$ cat src/rtl/rr_arbiter_4.sv
// rr_arbiter_4: four-requester round-robin arbiter with a registered one-hot grant.
// A winner holds the resource until it pulses done or drops its request.
// The cycle after every release is spent in IDLE.
// Optional feature macro RR_ARB_TIMEOUT_EN: forced release after MAX_HOLD grant
// cycles, flagged by a one-cycle timeout pulse. Without the macro, timeout is 0.
module rr_arbiter_4 #(
  parameter int MAX_HOLD = 16
) (
  input  logic       clk,
  input  logic       rst,
  input  logic [3:0] req,
  input  logic       done,
  output logic [3:0] grant,
  output logic [1:0] grant_idx,
  output logic       busy,
  output logic       timeout
);

  typedef enum logic {IDLE, GRANT} state_e;

  state_e     state_q;
  logic [1:0] ptr_q;
  logic [3:0] grant_q;
  logic [1:0] grant_idx_q;
  logic       busy_q;

  logic [1:0] win_idx_d;
  logic [1:0] cand;

  // Elaboration-time range check on the hold limit.
  if (MAX_HOLD < 1 || MAX_HOLD > 255) begin : g_bad_max_hold
    $error("rr_arbiter_4: MAX_HOLD must be in 1..255");
  end

`ifdef RR_ARB_TIMEOUT_EN
  localparam logic [7:0] HOLD_LAST = 8'(MAX_HOLD - 1);
  logic [7:0] hold_q;
  logic       timeout_q;
`endif

  // Pick the first asserted request starting at ptr_q; lowest offset wins.
  always_comb begin
    win_idx_d = ptr_q;
    cand      = ptr_q;
    for (int i = 3; i >= 0; i--) begin
      cand = ptr_q + 2'(i);
      if (req[cand]) begin
        win_idx_d = cand;
      end
    end
  end

  // Arbitration FSM with all outputs registered.
  always_ff @(posedge clk) begin
    if (rst) begin
      state_q     <= IDLE;
      ptr_q       <= 2'd0;
      grant_q     <= 4'b0000;
      grant_idx_q <= 2'd0;
      busy_q      <= 1'b0;
`ifdef RR_ARB_TIMEOUT_EN
      hold_q      <= 8'd0;
      timeout_q   <= 1'b0;
`endif
    end else begin
`ifdef RR_ARB_TIMEOUT_EN
      timeout_q <= 1'b0;
`endif
      case (state_q)
        IDLE: begin
          if (|req) begin
            state_q     <= GRANT;
            grant_idx_q <= win_idx_d;
            grant_q     <= 4'b0001 << win_idx_d;
            busy_q      <= 1'b1;
            ptr_q       <= win_idx_d + 2'd1;
`ifdef RR_ARB_TIMEOUT_EN
            hold_q      <= 8'd0;
`endif
          end
        end
        GRANT: begin
          // A normal release always wins over expiry, so timeout stays low then.
          if (done || !req[grant_idx_q]) begin
            state_q <= IDLE;
            grant_q <= 4'b0000;
            busy_q  <= 1'b0;
          end
`ifdef RR_ARB_TIMEOUT_EN
          else if (hold_q == HOLD_LAST) begin
            state_q   <= IDLE;
            grant_q   <= 4'b0000;
            busy_q    <= 1'b0;
            timeout_q <= 1'b1;
          end else begin
            hold_q <= hold_q + 8'd1;
          end
`endif
        end
      endcase
    end
  end

  assign grant     = grant_q;
  assign grant_idx = grant_idx_q;
  assign busy      = busy_q;
`ifdef RR_ARB_TIMEOUT_EN
  assign timeout   = timeout_q;
`else
  assign timeout   = 1'b0;
`endif

endmodule

$ cat config.mk
export PLATFORM = asap7
export DESIGN_NAME = rr_arbiter_4
export DESIGN_NICKNAME = d
export VERILOG_FILES = /design/src/rtl/rr_arbiter_4.sv
export SDC_FILE = /design/constraint.sdc
export NUM_CORES = 1
export LEC_CHECK = 0
export BUFFER_PORTS_ARGS = -buffer_cell BUFx2_ASAP7_75t_R
export CAP_MARGIN = 20
export CORE_UTILIZATION = 55
export CORNER = BC
export CTS_CLUSTER_SIZE = 28
export DETAILED_ROUTE_END_ITERATION = 6
export PLACE_DENSITY = 0.81
export SYNTH_ARGS = -nofsm -noshare
export SYNTH_HDL_FRONTEND = slang
export SYNTH_SLANG_ARGS = --single-unit
$ cat constraint.sdc
# times in ps, capacitances in fF
create_clock -name clk -period 430 [get_ports clk]
set_input_delay 86 -clock clk [delete_from_list [all_inputs] [get_ports clk]]
set_output_delay 86 -clock clk [all_outputs]
set_load 5 [all_outputs]
$ cat asap7_excerpts/config.mk
# From asap7/config.mk (excerpt)
# The design's config.mk overrides what is set with ?=.
export DONT_USE_CELLS          = *x1p*_ASAP7* *xp*_ASAP7*
export DONT_USE_CELLS          += SDF* ICG*
export IO_PLACER_H             ?= M4
export IO_PLACER_V             ?= M5
export PLACE_DENSITY ?= 0.60
export MIN_ROUTING_LAYER       ?= M2
export MIN_CLK_ROUTING_LAYER   ?= M4
export MAX_ROUTING_LAYER       ?= M7
$ cat asap7_excerpts/tech.lef
# From asap7/lef/asap7_tech_1x_201209.lef (excerpt)
LAYER M2
  TYPE ROUTING ;
  DIRECTION HORIZONTAL ;
  WIDTH 0.018 ;
  PITCH 0.045 0.036 ;
END M2
LAYER M3
  TYPE ROUTING ;
  DIRECTION VERTICAL ;
  PITCH 0.036 ;
  WIDTH 0.018 ;
END M3
LAYER M4
  TYPE ROUTING ;
  DIRECTION HORIZONTAL ;
  PITCH 0.048 ;
  WIDTH 0.024 ;
END M4
LAYER M5
  TYPE ROUTING ;
  DIRECTION VERTICAL ;
  PITCH 0.048 ;
  WIDTH 0.024 ;
END M5
LAYER M6
  TYPE ROUTING ;
  DIRECTION HORIZONTAL ;
  PITCH 0.064 ;
  WIDTH 0.032 ;
END M6
LAYER M7
  TYPE ROUTING ;
  DIRECTION VERTICAL ;
  PITCH 0.064 ;
  WIDTH 0.032 ;
  TYPE ROUTING ;
  DIRECTION VERTICAL ;
END M7
# From asap7/lef/asap7sc7p5t_28_R_1x_220121a.lef (excerpt)
SITE asap7sc7p5t
  CLASS CORE ;
  SIZE 0.054 BY 0.270 ;
END asap7sc7p5t
$ cat asap7_excerpts/setRC.tcl
# From asap7/setRC.tcl (excerpt)
# kohm/um and fF/um, for estimates until the routed wires are extracted.
set_layer_rc -layer M2 -resistance 4.62311E-02 -capacitance 1.84542E-01
set_layer_rc -layer M3 -resistance 3.63251E-02 -capacitance 1.53955E-01
set_layer_rc -layer M4 -resistance 2.03083E-02 -capacitance 1.89434E-01
set_layer_rc -layer M5 -resistance 1.93005E-02 -capacitance 1.71593E-01
set_layer_rc -layer M6 -resistance 1.18619E-02 -capacitance 1.76146E-01
set_layer_rc -layer M7 -resistance 1.25311E-02 -capacitance 1.47030E-01
set_wire_rc -signal -resistance 3.23151E-02 -capacitance 1.73323E-01
set_wire_rc -clock -resistance 5.13971E-02 -capacitance 1.44549E-01
$ cat asap7_excerpts/cells.lib
/* An excerpt, not the whole library; the values are those that the flow read. It holds, for a
   selection of cell families, the type with the most total area after synthesis of the first run.
   It also covers part of the worst setup path after layout of the first run. Delay tables are given
   for some arcs of that path. All files have the units and conditions of the first. Other cells,
   attributes and tables are omitted. */
/* asap7/lib/NLDM/asap7sc7p5t_INVBUF_RVT_FF_nldm_220122.lib.gz */
library (asap7sc7p5t_INVBUF_RVT_FF_nldm_211120) {
  delay_model : table_lookup;
  capacitive_load_unit (1,ff);
  leakage_power_unit : "1pW";
  time_unit : "1ps";
  voltage_unit : "1V";
  nom_temperature : 0;
  nom_voltage : 0.77;
  operating_conditions (PVT_0P77V_0C) {
    process : 1;
    temperature : 0;
    voltage : 0.77;
  }
  lu_table_template (delay_template_7x7_x1) {
    variable_1 : input_net_transition;
    variable_2 : total_output_net_capacitance;
  }
  cell (BUFx2_ASAP7_75t_R) {
    area : 0.0729;
    pin (Y) {
      direction : output;
      function : "A";
      timing () {
        related_pin : "A";
        timing_sense : positive_unate;
        timing_type : combinational;
        cell_rise (delay_template_7x7_x1) {
          index_1 ("5, 10, 20, 40, 80, 160, 320");
          index_2 ("1.44, 2.88, 5.76, 11.52, 23.04, 46.08, 92.16");
          values ( \
            "12.833, 15.1458, 19.2469, 27.0069, 42.2618, 72.6543, 133.354", \
            "14.375, 16.6819, 20.7855, 28.5441, 43.7948, 74.1835, 134.892", \
            "17.1077, 19.4002, 23.4934, 31.2509, 46.5124, 76.8973, 137.61", \
            "20.8177, 23.184, 27.2907, 35.1222, 50.3904, 80.7705, 141.482", \
            "25.6039, 28.1015, 32.3042, 40.0777, 55.4388, 85.8452, 146.558", \
            "31.6728, 34.398, 38.8072, 46.5747, 61.8341, 92.0182, 152.527", \
            "38.4882, 41.6179, 46.4592, 54.3858, 69.8277, 100.137, 160.306" \
          );
        }
      }
    }
    pin (A) {
      direction : input;
      capacitance : 0.577042;
      rise_capacitance : 0.577042;
      fall_capacitance : 0.576706;
    }
  }
  cell (INVx2_ASAP7_75t_R) {
    area : 0.05832;
    pin (Y) {
      direction : output;
      function : "!A";
      timing () {
        related_pin : "A";
        timing_sense : negative_unate;
        timing_type : combinational;
        cell_rise (delay_template_7x7_x1) {
          index_1 ("5, 10, 20, 40, 80, 160, 320");
          index_2 ("1.44, 2.88, 5.76, 11.52, 23.04, 46.08, 92.16");
          values ( \
            "4.89116, 6.83512, 10.7036, 18.2808, 33.4802, 63.7118, 124.294", \
            "6.27745, 8.52927, 12.3304, 19.9639, 35.1223, 65.3697, 125.889", \
            "8.25895, 11.2629, 15.8389, 23.4689, 38.5453, 68.7406, 129.233", \
            "10.978, 14.9511, 21.1601, 30.3434, 45.7047, 75.9444, 136.188", \
            "14.7425, 20.1642, 28.4331, 40.8575, 59.4439, 89.9515, 150.031", \
            "20.3441, 27.3995, 38.5863, 55.3843, 80.322, 117.479, 178.268", \
            "28.7247, 38.2065, 52.6754, 75.2637, 109.333, 159.068, 234.122" \
          );
        }
      }
    }
    pin (A) {
      direction : input;
      capacitance : 1.32045;
      rise_capacitance : 1.31949;
      fall_capacitance : 1.32045;
    }
  }
}
/* asap7/lib/NLDM/asap7sc7p5t_OA_RVT_FF_nldm_211120.lib.gz */
library (asap7sc7p5t_OA_RVT_FF_nldm_211120) {
  cell (OA21x2_ASAP7_75t_R) {
    area : 0.10206;
    leakage_power () {
      value : 118.393;
    }
    pin (Y) {
      direction : output;
      function : "(A1 * B) + (A2 * B)";
    }
    pin (A1) {
      direction : input;
      capacitance : 0.618357;
      rise_capacitance : 0.61012;
      fall_capacitance : 0.618357;
    }
    pin (A2) {
      direction : input;
      capacitance : 0.64849;
      rise_capacitance : 0.64849;
      fall_capacitance : 0.648421;
    }
    pin (B) {
      direction : input;
      capacitance : 0.636321;
      rise_capacitance : 0.636321;
      fall_capacitance : 0.629252;
    }
  }
}
/* asap7/lib/NLDM/asap7sc7p5t_SIMPLE_RVT_FF_nldm_211120.lib.gz */
library (asap7sc7p5t_SIMPLE_RVT_FF_nldm_250407) {
  cell (AND3x1_ASAP7_75t_R) {
    area : 0.08748;
    cell_leakage_power : 64.4823;
    leakage_power () {
      value : 64.4823;
    }
    pin (Y) {
      direction : output;
      function : "(A * B * C)";
    }
    pin (A) {
      direction : input;
      capacitance : 0.653322;
      rise_capacitance : 0.652422;
      fall_capacitance : 0.653322;
    }
    pin (B) {
      direction : input;
      capacitance : 0.612447;
      rise_capacitance : 0.612447;
      fall_capacitance : 0.601276;
    }
    pin (C) {
      direction : input;
      capacitance : 0.645417;
      rise_capacitance : 0.645417;
      fall_capacitance : 0.633478;
    }
  }
}
/* asap7/lib/NLDM/asap7sc7p5t_SEQ_RVT_FF_nldm_220123.lib */
library (asap7sc7p5t_SEQ_RVT_FF_nldm_220123) {
  lu_table_template (delay_template_7x7) {
    variable_1 : input_net_transition;
    variable_2 : total_output_net_capacitance;
  }
  cell (DFFHQNx1_ASAP7_75t_R) {
    area : 0.2916;
    leakage_power () {
      value : 150.698;
    }
    pin (QN) {
      direction : output;
      function : "IQN";
      timing () {
        related_pin : "CLK";
        timing_sense : non_unate;
        timing_type : rising_edge;
        cell_fall (delay_template_7x7) {
          index_1 ("5, 10, 20, 40, 80, 160, 320");
          index_2 ("0.72, 1.44, 2.88, 5.76, 11.52, 23.04, 46.08");
          values ( \
            "32.221, 35.789, 41.5655, 50.4255, 65.2031, 92.4605, 145.878", \
            "33.746, 37.3171, 43.095, 51.954, 66.7169, 93.9906, 147.409", \
            "36.461, 40.0331, 45.8049, 54.6668, 69.46, 96.7046, 150.123", \
            "40.3932, 43.9543, 49.7248, 58.5865, 73.3693, 100.627, 154.045", \
            "45.564, 49.1282, 54.8955, 63.7651, 78.5317, 105.809, 159.231", \
            "52.3004, 55.8437, 61.6145, 70.4879, 85.2735, 112.537, 165.966", \
            "60.604, 64.1543, 69.9242, 78.7897, 93.5819, 120.861, 174.31" \
          );
        }
      }
    }
    pin (CLK) {
      direction : input;
      capacitance : 0.52201;
      rise_capacitance : 0.517449;
      fall_capacitance : 0.52201;
    }
    pin (D) {
      direction : input;
      capacitance : 0.62135;
      rise_capacitance : 0.62135;
      fall_capacitance : 0.619256;
    }
    ff (IQN,IQNN) {
      clocked_on : "CLK";
      next_state : "!D";
    }
  }
}
## Word-level counts from Yosys, hierarchy flattened

Cells that the tools add are included.

| word-level totals | value |
|---|---|
| bits in registers | 10 |
| word-level logic and storage cells | 46 |

| cells by class | value |
|---|---|
| add/subtract/negate cells | 4 |
| $lt $le $gt $ge | 5 |
| equal/unequal tests | 2 |
| shift-type cells | 1 |
| mux-type cells | 23 |
| bitwise gates (word level) | 1 |
| reduce and logical (&&, ||, !) cells | 5 |

Operators by type and width:

| cell | number |
|---|---|
| less-than comparator 2 x 3 -> 1 bit (second input constant) | 5 |
| binary-select mux 1 bit (select 2 bit) | 5 |
| 2-to-1 mux 1 bit | 9 |
| 2-to-1 mux 2 bit | 4 |
| 2-to-1 mux 4 bit | 2 |
| case mux 4 bit (2 select lines) | 1 |
| adder 2 x 1 -> 2 bit (second input constant) | 2 |
| adder 2 bit (second input constant) | 2 |
| case mux 1 bit (2 select lines) | 2 |
| AND reduction 2 bit | 2 |
| OR reduction 4 bit | 1 |
| left shift 1 x 2 -> 4 bit (first input constant) | 1 |
| != test 2 x 1 -> 1 bit (second input constant) | 1 |
| != test 2 bit (second input constant) | 1 |
| zero test 1 bit | 1 |
| logical OR 1 bit | 1 |
| NOT 1 bit | 1 |

## Longest topological paths before layout

Gate-level depths: netlist of the first run.

| logic depth | value |
|---|---|
| depth in word-level cells | 10 |
| depth in mapped cells | 5 |
| mapped depth without buffers | 5 |

## Least setup slack after synthesis of the first run

Ideal clock, no wire load.

| timing path | value |
|---|---|
| path kind | input -> register |
| start | input port req[3] |
| end | register grant_q[1], in the netlist grant[1] |
| arrival | 178.1 ps |
| required time | 414.9 ps |
| path slack | 236.8 ps |
| stages | 4 |
| buffers on the path | 0 |
| path through | OR4x2 > NAND2x2 > AND3x1 > OA21x2 |

| on the way | value |
|---|---|
| longest elaborated chain between the ends | 9 |
| elaborated cells between the ends (all ways) | 23 |

Ends and longest elaborated chain:

| what | RTL line | text |
|---|---|---|
| from (decl) | 11 | `input logic [3:0] req,` |
| binary-select mux 1 bit (select 2 bit) | 47 | `if (req[cand]) begin` |
| 2-to-1 mux 1 bit (not written as such) | 47 |  |
| 2-to-1 mux 2 bit (4 in series) | 47 |  |
| left shift 1 x 2 -> 4 bit | 74 | `grant_q <= 4'b0001 << win_idx_d;` |
| 2-to-1 mux 4 bit | 71 | `if (\|req) begin` |
| case mux 4 bit (2 select lines) | 69 | `case (state_q)` |
| to (signal assigned) | 74 |  |
| to (decl) | 23 | `logic [3:0] grant_q;` |

Several ways; a longest one is shown, not always the timed one. The select of a mux whose other input is x is not followed.
A chain may end at the register's enable or synchronous reset.

## Final worst setup path of the first run

| timing path | value |
|---|---|
| start | register grant_idx_q[0], in the netlist grant_idx[0] |
| end | output port grant_idx[0] |

RTL lines:

| what | RTL line | text |
|---|---|---|
| from (decl) | 24 | `logic [1:0] grant_idx_q;` |
| from (signal assigned) | 73 | `grant_idx_q <= win_idx_d;` |
| to (decl) | 14 | `output logic [1:0] grant_idx,` |

No word-level cell between the ends.

## The excerpt's cells in the synthesized netlist of the first run

Cells by type:

| cell type | number | area of all instances (um2) |
|---|---|---|
| DFFHQNx1 | 10 | 2.916 |
| OA21x2 | 9 | 0.919 |
| AND3x1 | 6 | 0.525 |
| INVx2 | 2 | 0.117 |
| BUFx2 | 1 | 0.073 |
| types not in the excerpt (20) | 40 | 4.432 |
| all cells | 68 | 8.981 |

## Slew, load and delay along the final worst setup path of the first run

Loads are pin plus wire capacitance. Wire resistance can move a delay away from a plain table lookup.

| launch | value |
|---|---|
| path kind | register -> output |
| launch clock arrival | 29.5 ps |

Arcs:

| cell type | timing arc | transitions | input wire delay (ps) | input slew (ps) | fanout | load capacitance (fF) | cell delay (ps) |
|---|---|---|---|---|---|---|---|
| DFFHQNx1 | CLK->QN | rise->fall | 0.0 | 15.7 | 3 | 2.85 | 44.4 |
| INVx2 | A->Y | fall->rise | 0.2 | 24.9 | 4 | 3.64 | 13.3 |
| BUFx2 | A->Y | rise->rise | 0.4 | 17.2 | 1 | 5.24 | 21.7 |

| at the end point | value |
|---|---|
| arrival | 110.1 ps |
| required time | 344.0 ps |
| path slack | 233.9 ps |

==> impl_metrics.tcl, run 1 <==
set metrics [dict create \
    outcome "finished, final reports clean" \
    nNetsFinal 92 \
    cts_setup_buffers 0 \
    yosys.area_share.simple_pct 23.21 \
    power.internal_uw 75.52 \
    yosysSeqAreaShare_pct 32.47 \
    clock-root-buffer "BUFx2" \
    drtAntennaViolNets 0 \
    final.setup.tns_ps 0 \
    p_per_area_nw_per_um2 10540 \
    syn_area_um2 8.981 \
    avgViaCountPerCell 5.857 \
    max_stage_delay_ps 44 \
    post-place-cells 108 \
    diodes 0 \
    m4WireLength_um 10 \
    p_clk_share_pct 24.4 \
    syn2layout_area_growth_pct 22.57 \
    synth-warning-count 1 \
    max_slew_margin_pct 86.15 \
    synth_fa_ha_area_share_pct 0 \
    setup_viol 0 \
    dieHeight_um 6.040 \
    clock_sink_count 10 \
    grt_pass1_wl_um 258 \
    cts_buffers 3 \
    drt_pre_antenna_iters 4 \
    fin_crit_ps 196.1 \
    hold_buffers 0 \
    timing.rr.start "ptr_q[1]" \
    synth_top_area_share_pct 32.47 \
    rows 14 \
    skew_ps 1.453 \
    cp_data_arrival_time_ps 110 \
    wl_um 154 \
    endpoint_kind "output port" \
    hold_ws_ps 48.59 \
    crit_path_start_kind "register" \
    grt_overflow_total 0 \
    cts_tree "built" \
    drc_errors 0 \
    critical_path.cell_chain "INVx2 -> BUFx2" \
    wl_per_cell_um 1.375 \
    dpl.hpwl_um 121.3 \
    finalInstanceArea_um2 11.01 \
    avgSynthCellArea_um2 0.1321 \
    floorplan.initialDensity_pct 59.46 \
    synth.area.top_cells "DFFHQNx1 (32%), OA21x2 (10%), AND3x1 (5.8%), INVx1 (5.4%), AO211x2 (5.2%)" \
    p_sw_uw 40.45 \
    grt_pass1_vias 643 \
    startpoint "grant_idx[0]" \
    timing.final.hold_violations 0 \
    hold_path_class "register to register" \
    maxSlewViolCount 0 \
    htreeDepth 1 \
    synth_xor_area_share_pct 1.948 \
    syn_nets 75 \
    clk_pin_slew_ps 16 \
    synth_compound_area_share_pct 34.42 \
    rsz0062_at_grt "false" \
    io_buffer_count 13 \
    seqPwrFrac_pct 39.5 \
    cts_buffer_depth 2 \
    synth_comb_area_leader "compound AO/OA/AOI/OAI gates" \
    worstMarginPinSlew_ps 44.33 \
    drt-m2-wl_um 59 \
    final_layout_size_suffix_gt1_share_pct 50.00 \
    vias 656 \
    dr_wl_m3_um 76 \
    cap_violations 0 \
    crit_family "flip-flops" \
    path_buf_inv 2 \
    synth_area_leader_cell "DFFHQNx1" \
    insertion_delay_ps 30 \
    drtIter0Drc 7 \
    power.leakage_uw 0.006162 \
    grtUsageTotal_pct 5.756 \
    critical_path_required_ps 344 \
    path_max_fanout 4 \
    clock.fmax_ghz 5.100 \
    finalCritPeriodShare_pct 45.60 \
    dpl_cell_area_um2 10.67 \
    place.gp.congestion 0.4920 \
    finalNonFillerCells 112 \
    pin_count 15 \
    synthCells 68 \
    hp-start "grant[0]" \
    die_w_um 6.040 \
    ys_seq_elements 10 \
    cts_resized 0 \
    switching_share_pct 34.88 \
    crit_slowest_cell "DFFHQNx1" \
    peakVddDrop_v 0.002080 \
    dieArea_um2 36.48 \
    crit_type "register to output port" \
    grt_max_degree 11 \
    power_frac_comb_pct 36.0 \
    synth.distinct_cells 25 \
    coreArea_um2 15.10 \
]
==> power by group through the flow <==
stage	Sequential [uW]	Clock (uW)	Combinational, uW
global placement	46.9	0	41.4
finish	45.9	28.3	41.8
global route	46.1	29.4	43.5
detailed placement	47.0	0	41.8
floorplan	46.5	0	34.4
CTS	45.9	28.4	42.0
==> final cells by class <==
cell class | instances | area (um^2)
well taps | 28 | 0.8165
flip-flops and latches | 10 | 2.916
repair buffers | 13 | 0.9477
fillers | 87 | 4.097
multi-input cells | 43 | 5.351
tie cells | 1 | 0.04374
inverters | 13 | 0.5978
clock buffers | 4 | 0.3353
==> kinds of logic (layout without fill, tap and decap cells) <==
logic type / Yosys count / count (layout)
flip-flops: 10 / 10
AND/OR/NAND/NOR: 19 / 19
buffers and inverters: 14 / 30
other: 1 / 1
AO/OA/AOI/OAI: 23 / 23
XOR/XNOR: 1 / 1
==> cell usage after synthesis <==
library cell / count
XNOR2x1: 1
INVx2: 2
AOI21x1: 2
NAND3x1: 1
AO221x1: 1
INVx1: 11
NOR3x1: 2
AO21x1: 2
BUFx2: 1
NAND2x2: 1
OA211x2: 2
OA21x2: 9
AND2x4: 2
DFFHQNx1: 10
AO31x2: 2
TIELOx1: 1
OR3x1: 2
AOI211x1: 1
NAND2x1: 1
AO221x2: 1
AND2x2: 3
AND3x1: 6
OR4x2: 1
AO211x2: 2
OAI21x1: 1
==> per-layer routing <==
metal	global-route usage, %	up-vias	part of all wire (%)
M4	1.909	14	6.5
M2	11.73	353	38
M6	0	0	0
M7	0	-	0
M5	3.190	0	5.2
M3	11.33	25	49
M1	-	264	-
==> placed cells by master, fill, tap and decap left out, drive strengths merged <==
cell,count
NAND2,2
INV,13
XNOR2,1
BUF,17
NOR3,2
AO211,2
TIELO,1
AO221,2
OA21,9
OA211,2
OR3,2
AOI21,2
AOI211,1
AND3,6
NAND3,1
AND2,5
AO31,2
AO21,2
OAI21,1
DFFHQN,10
OR4,1
==> stage by stage <==
stage / power [uW] / util [%] / setup slack, ps
4_1_cts: 116.3 / 72.88 / 233.8
6_report: 116.0 / 72.88 / 233.9
5_1_grt: 119.0 / 72.88 / 230.7
3_5_place_dp: 88.81 / 70.66 / 212.9
2_1_floorplan: 80.85 / - / 236.8
3_3_place_gp: 88.36 / 70.66 / 212.8
==> worst register-to-register path, delay by kind of cell (launching register included) <==
family / cells / stage delay, ps
AOI/OAI and AO/OA: 3 / 66
DFF: 1 / 54
and+or+nand+nor: 1 / 22
buffers and inverters: 1 / 13
==> registers in the layout, summed over array words and instances, names as in the netlist <==
register,cells
busy,1
state_q,1
ptr_q,2
grant_idx,2
grant,4
==> path summary, 6_finish.rpt <==
kind,to,cells after the start,slack [ps]
max reg2reg,grant[3],5,268
min reg2reg,grant[0],3,49
max,grant_idx[0],2,234
min,grant[0],3,49
Note: power is estimated with default switching activity, not from simulation.
==> inputs of run 2 (changes only) <==
- CORE_UTILIZATION: 55 -> 47
- PLACE_DENSITY: 0.81 -> 0.74
- clock period: 430 -> 170 ps (I/O delays scaled with it)
==> impl_metrics.tcl, run 2 (synthesis results as in run 1) <==
set metrics [dict create \
    dieArea_um2 40.59 \
    hold_buffers 0 \
    cp.depth 5 \
    startpoint "ptr_q[0]" \
    diodes 0 \
    cts_resized 0 \
    crit_type "register to register" \
    clock-root-buffer "BUFx2" \
    crit_slowest_cell "DFFHQNx1" \
    rsz0062_at_grt "false" \
    pin_count 15 \
    cts_setup_buffers 0 \
    layout_common_cells "BUFx2 (16), INVx1 (11), DFFHQNx1 (10)" \
    critical_path_required_ps 192 \
    dpl.hpwl_um 119.4 \
    drt-m2-wl_um 59 \
    dr_wl_m3_um 71 \
    nNetsFinal 94 \
    clock_sink_count 10 \
    m4WireLength_um 9 \
    syn2layout_area_growth_pct 25.17 \
    finalCritPeriodShare_pct 92.56 \
    r2r_end "grant_idx[0]" \
    outcome "finished, final reports clean" \
    crit_path_start_kind "register" \
    grt_overflow_total 0 \
    vias 646 \
    avgViaCountPerCell 5.569 \
    wl_per_cell_um 1.267 \
    post-place-cells 112 \
    drc_errors 0 \
    io_buffer_count 13 \
    final_common_cell "BUFx2" \
    fin_crit_ps 157.4 \
    path_buf_inv 0 \
    grt_pass1_wl_um 261 \
    skew_ps 1.739 \
    final_layout_size_suffix_gt1_share_pct 51.16 \
    hold_path_class "input pin to register" \
    post-route-util_pct 64.25 \
    critical_path.cell_chain "OR3x1 -> AND3x1 -> AOI21x1 -> AND2x4 -> OA21x2" \
    p_per_area_nw_per_um2 26280 \
    finalNonFillerCells 116 \
    rows 15 \
    cts_buffers 3 \
    drtIter0Drc 6 \
    dpl_cell_area_um2 10.91 \
    clock.fmax_ghz 6.355 \
    crit_family "simple AND/OR/NAND/NOR gates" \
    peakVddDrop_v 0.007017 \
    final.setup.tns_ps 0 \
    place.gp.congestion 0.4621 \
    max_slew_margin_pct 86.24 \
    power.leakage_uw 0.006357 \
    max_stage_delay_ps 49 \
    grt_pass1_vias 648 \
    wl_um 147 \
    worstRegToRegCells 5 \
    dieHeight_um 6.371 \
    grt_max_degree 11 \
    cts_buffer_depth 2 \
    htreeDepth 1 \
    crit_path_end "grant_idx[0]" \
    cts_tree "built" \
    insertion_delay_ps 29 \
    grtUsageTotal_pct 4.846 \
    floorplan.initialDensity_pct 51.33 \
    largest_reg_flops 4 \
    cap_violations 0 \
    finalInstanceArea_um2 11.24 \
    clk_pin_slew_ps 15 \
    path_max_fanout 6 \
    cp_data_arrival_time_ps 179 \
    endpoint_kind "register" \
    timing.final.hold_violations 0 \
    maxSlewViolCount 0 \
    ff2ff_setup_slack_ps 13 \
    timing.rr.start "ptr_q[0]" \
    die_w_um 6.371 \
    coreArea_um2 17.50 \
    hp-start "rst" \
    drtAntennaViolNets 0 \
    setup_viol 0 \
    drt_pre_antenna_iters 2 \
    worstMarginPinSlew_ps 44.03 \
]
[run 2: metrics by stage]
step / total power, uW / hold WS, ps / setup slack, ps
2_1_floorplan: 204.5 / 28.73 / 13.15
3_3_place_gp: 228.2 / 43.58 / 3.045
3_5_place_dp: 228.8 / 43.80 / 3.265
4_1_cts: 296.4 / 10.85 / 13.71
5_1_grt: 303.6 / 10.38 / 7.000
6_report: 295.5 / 11.01 / 12.64
[run 2: power breakdown]
group          switching, uW  total, uW  internal (uW)
logic                   58.9        111           51.8
clock network           31.9       69.7           37.8
registers               9.72        115            105
total                    101        295            195
[run 2: cell type report]
| cell class | count | area (um^2) |
|---|---|---|
| repair buffers | 15 | 1.123 |
| clock buffers | 4 | 0.3353 |
| well taps | 30 | 0.8748 |
| inverters | 13 | 0.5978 |
| multi-input cells | 43 | 5.351 |
| flip-flops and latches | 10 | 2.916 |
| fillers | 103 | 6.255 |
| tie cells | 1 | 0.04374 |
[run 2: worst register-to-register path: stages (launching register included)]
cell	delay, ps
DFFHQNx1	49
OR3x1	26
AND3x1	14
AOI21x1	24
AND2x4	22
OA21x2	15
[run 2: worst min-delay path by stage]
stage                    end  cells past startpoint
CTS                 grant[0]                      2
detailed placement  grant[0]                      2
global placement    grant[0]                      2
floorplan           grant[0]                      1
global route        grant[0]                      2
finish              grant[0]                      2
[run 2: metal layers]
layer	vias to the layer above	GRT usage [%]	share of wire (%)
M4	11	2.143	6.1
M1	269	-	-
M5	0	2.086	4.1
M7	-	0	0
M2	333	9.790	40
M3	33	9.697	48
M6	0	0	0
==> inputs of run 3 (changes only) <==
- BUFFER_PORTS_ARGS: -buffer_cell BUFx2_ASAP7_75t_R -> -buffer_cell BUFx4_ASAP7_75t_R
==> impl_metrics.tcl, run 3 (synthesis results as in run 1) <==
set metrics [dict create \
    outcome "finished, final reports clean" \
    worstHoldPathCells 2 \
    dpl_cell_area_um2 11.46 \
    wl_per_cell_um 1.314 \
    insertion_delay_ps 29 \
    cts_buffers 3 \
    cp_data_arrival_time_ps 180 \
    finalCritPeriodShare_pct 92.62 \
    clk_pin_slew_ps 15 \
    grt_pass1_wl_um 268 \
    pin_count 15 \
    path_buf_inv 0 \
    max_stage_delay_ps 50 \
    cp.depth 5 \
    drc_errors 0 \
    maxSlewViolCount 0 \
    ff2ff_setup_slack_ps 13 \
    diodes 0 \
    dpl.hpwl_um 125.2 \
    crit_slowest_cell "DFFHQNx1" \
    rsz0062_at_grt "false" \
    p_per_area_nw_per_um2 25820 \
    drt_pre_antenna_iters 2 \
    peakVddDrop_v 0.007458 \
    setup_slack_ps 12.54 \
    grt_pass1_vias 651 \
    crit_path_start_kind "register" \
    cts_setup_buffers 0 \
    drtAntennaViolNets 0 \
    place.gp.congestion 0.4674 \
    drtIter0Drc 6 \
    coreArea_um2 17.50 \
    dieArea_um2 40.59 \
    layout_common_cells "BUFx4 (13), INVx1 (11), DFFHQNx1 (10)" \
    io_buffer_count 13 \
    floorplan.initialDensity_pct 51.33 \
    avgViaCountPerCell 5.661 \
    worstRegToRegCells 5 \
    cts_buffer_depth 2 \
    setup_viol 0 \
    finalNonFillerCells 118 \
    nNetsFinal 96 \
    htreeDepth 1 \
    cap_violations 0 \
    rows 15 \
    dp_slack_ps 4.268 \
    hold_ws_ps 14.23 \
    clock_sink_count 10 \
    wl_um 155 \
    hold_buffers 0 \
    largest_reg_flops 4 \
    power.leakage_uw 0.006974 \
    final_layout_size_suffix_gt1_share_pct 52.27 \
    dieHeight_um 6.371 \
    die_w_um 6.371 \
    finalInstanceArea_um2 11.80 \
    critical_path_required_ps 193 \
    clock.fmax_ghz 6.351 \
    final_common_cell "BUFx4" \
    grt_max_degree 11 \
    skew_ps 1.453 \
    grtUsageTotal_pct 5.097 \
    crit_type "register to register" \
    endpoint_kind "register" \
    final.setup.tns_ps 0 \
    clock-root-buffer "BUFx2" \
    critical_path.cell_chain "OR3x1 -> AND3x1 -> AOI21x1 -> AND2x4 -> OA21x2" \
    cts_resized 0 \
    syn2layout_area_growth_pct 31.34 \
    hold_path_class "input pin to register" \
    fin_crit_ps 157.5 \
    grt_overflow_total 0 \
    vias 668 \
    timing.final.hold_violations 0 \
    crit_family "simple AND/OR/NAND/NOR gates" \
    cts_tree "built" \
    post-place-cells 114 \
    path_max_fanout 6 \
    max_slew_margin_pct 86.39 \
    worstMarginPinSlew_ps 43.54 \
]
==> run 3: per-layer routing <==
metal  wire [um]  up-vias  GRT usage [%]
M1             -      273              -
M2            62      356          11.27
M3            74       26          9.077
M4             9       13          2.347
M5             8        0          2.503
M6             0        0              0
M7             0        -              0
==> run 3: path summary, 6_finish.rpt <==
kind | to | from
max reg2reg | grant_idx[0] | ptr_q[0]
min reg2reg | grant[0] | grant[0]
max | grant_idx[0] | ptr_q[0]
min | grant[0] | rst
==> run 3: power by group <==
group / internal, uW / leakage [uW] / switching [uW]
Clock: 37.8 / 0.000217 / 32.4
Sequential: 105 / 0.00161 / 9.95
Combinational: 59.5 / 0.00515 / 59.6
Total: 203 / 0.00697 / 102
==> run 3: stage by stage <==
step	util [%]	total power, uW
after floorplan	-	204.5
after global placement	65.50	236.4
after detailed placement	65.50	237.3
after CTS	67.42	305.2
after global routing	67.42	312.8
final	67.42	304.6
==> run 3: area by class of cell <==
| cell class | instances | area, um^2 |
|---|---|---|
| clock buffers | 4 | 0.3353 |
| fillers | 102 | 5.701 |
| inverters | 13 | 0.5978 |
| multi-input cells | 43 | 5.351 |
| flip-flops and latches | 10 | 2.916 |
| well taps | 30 | 0.8748 |
| tie cells | 1 | 0.04374 |
| repair buffers | 17 | 1.677 |
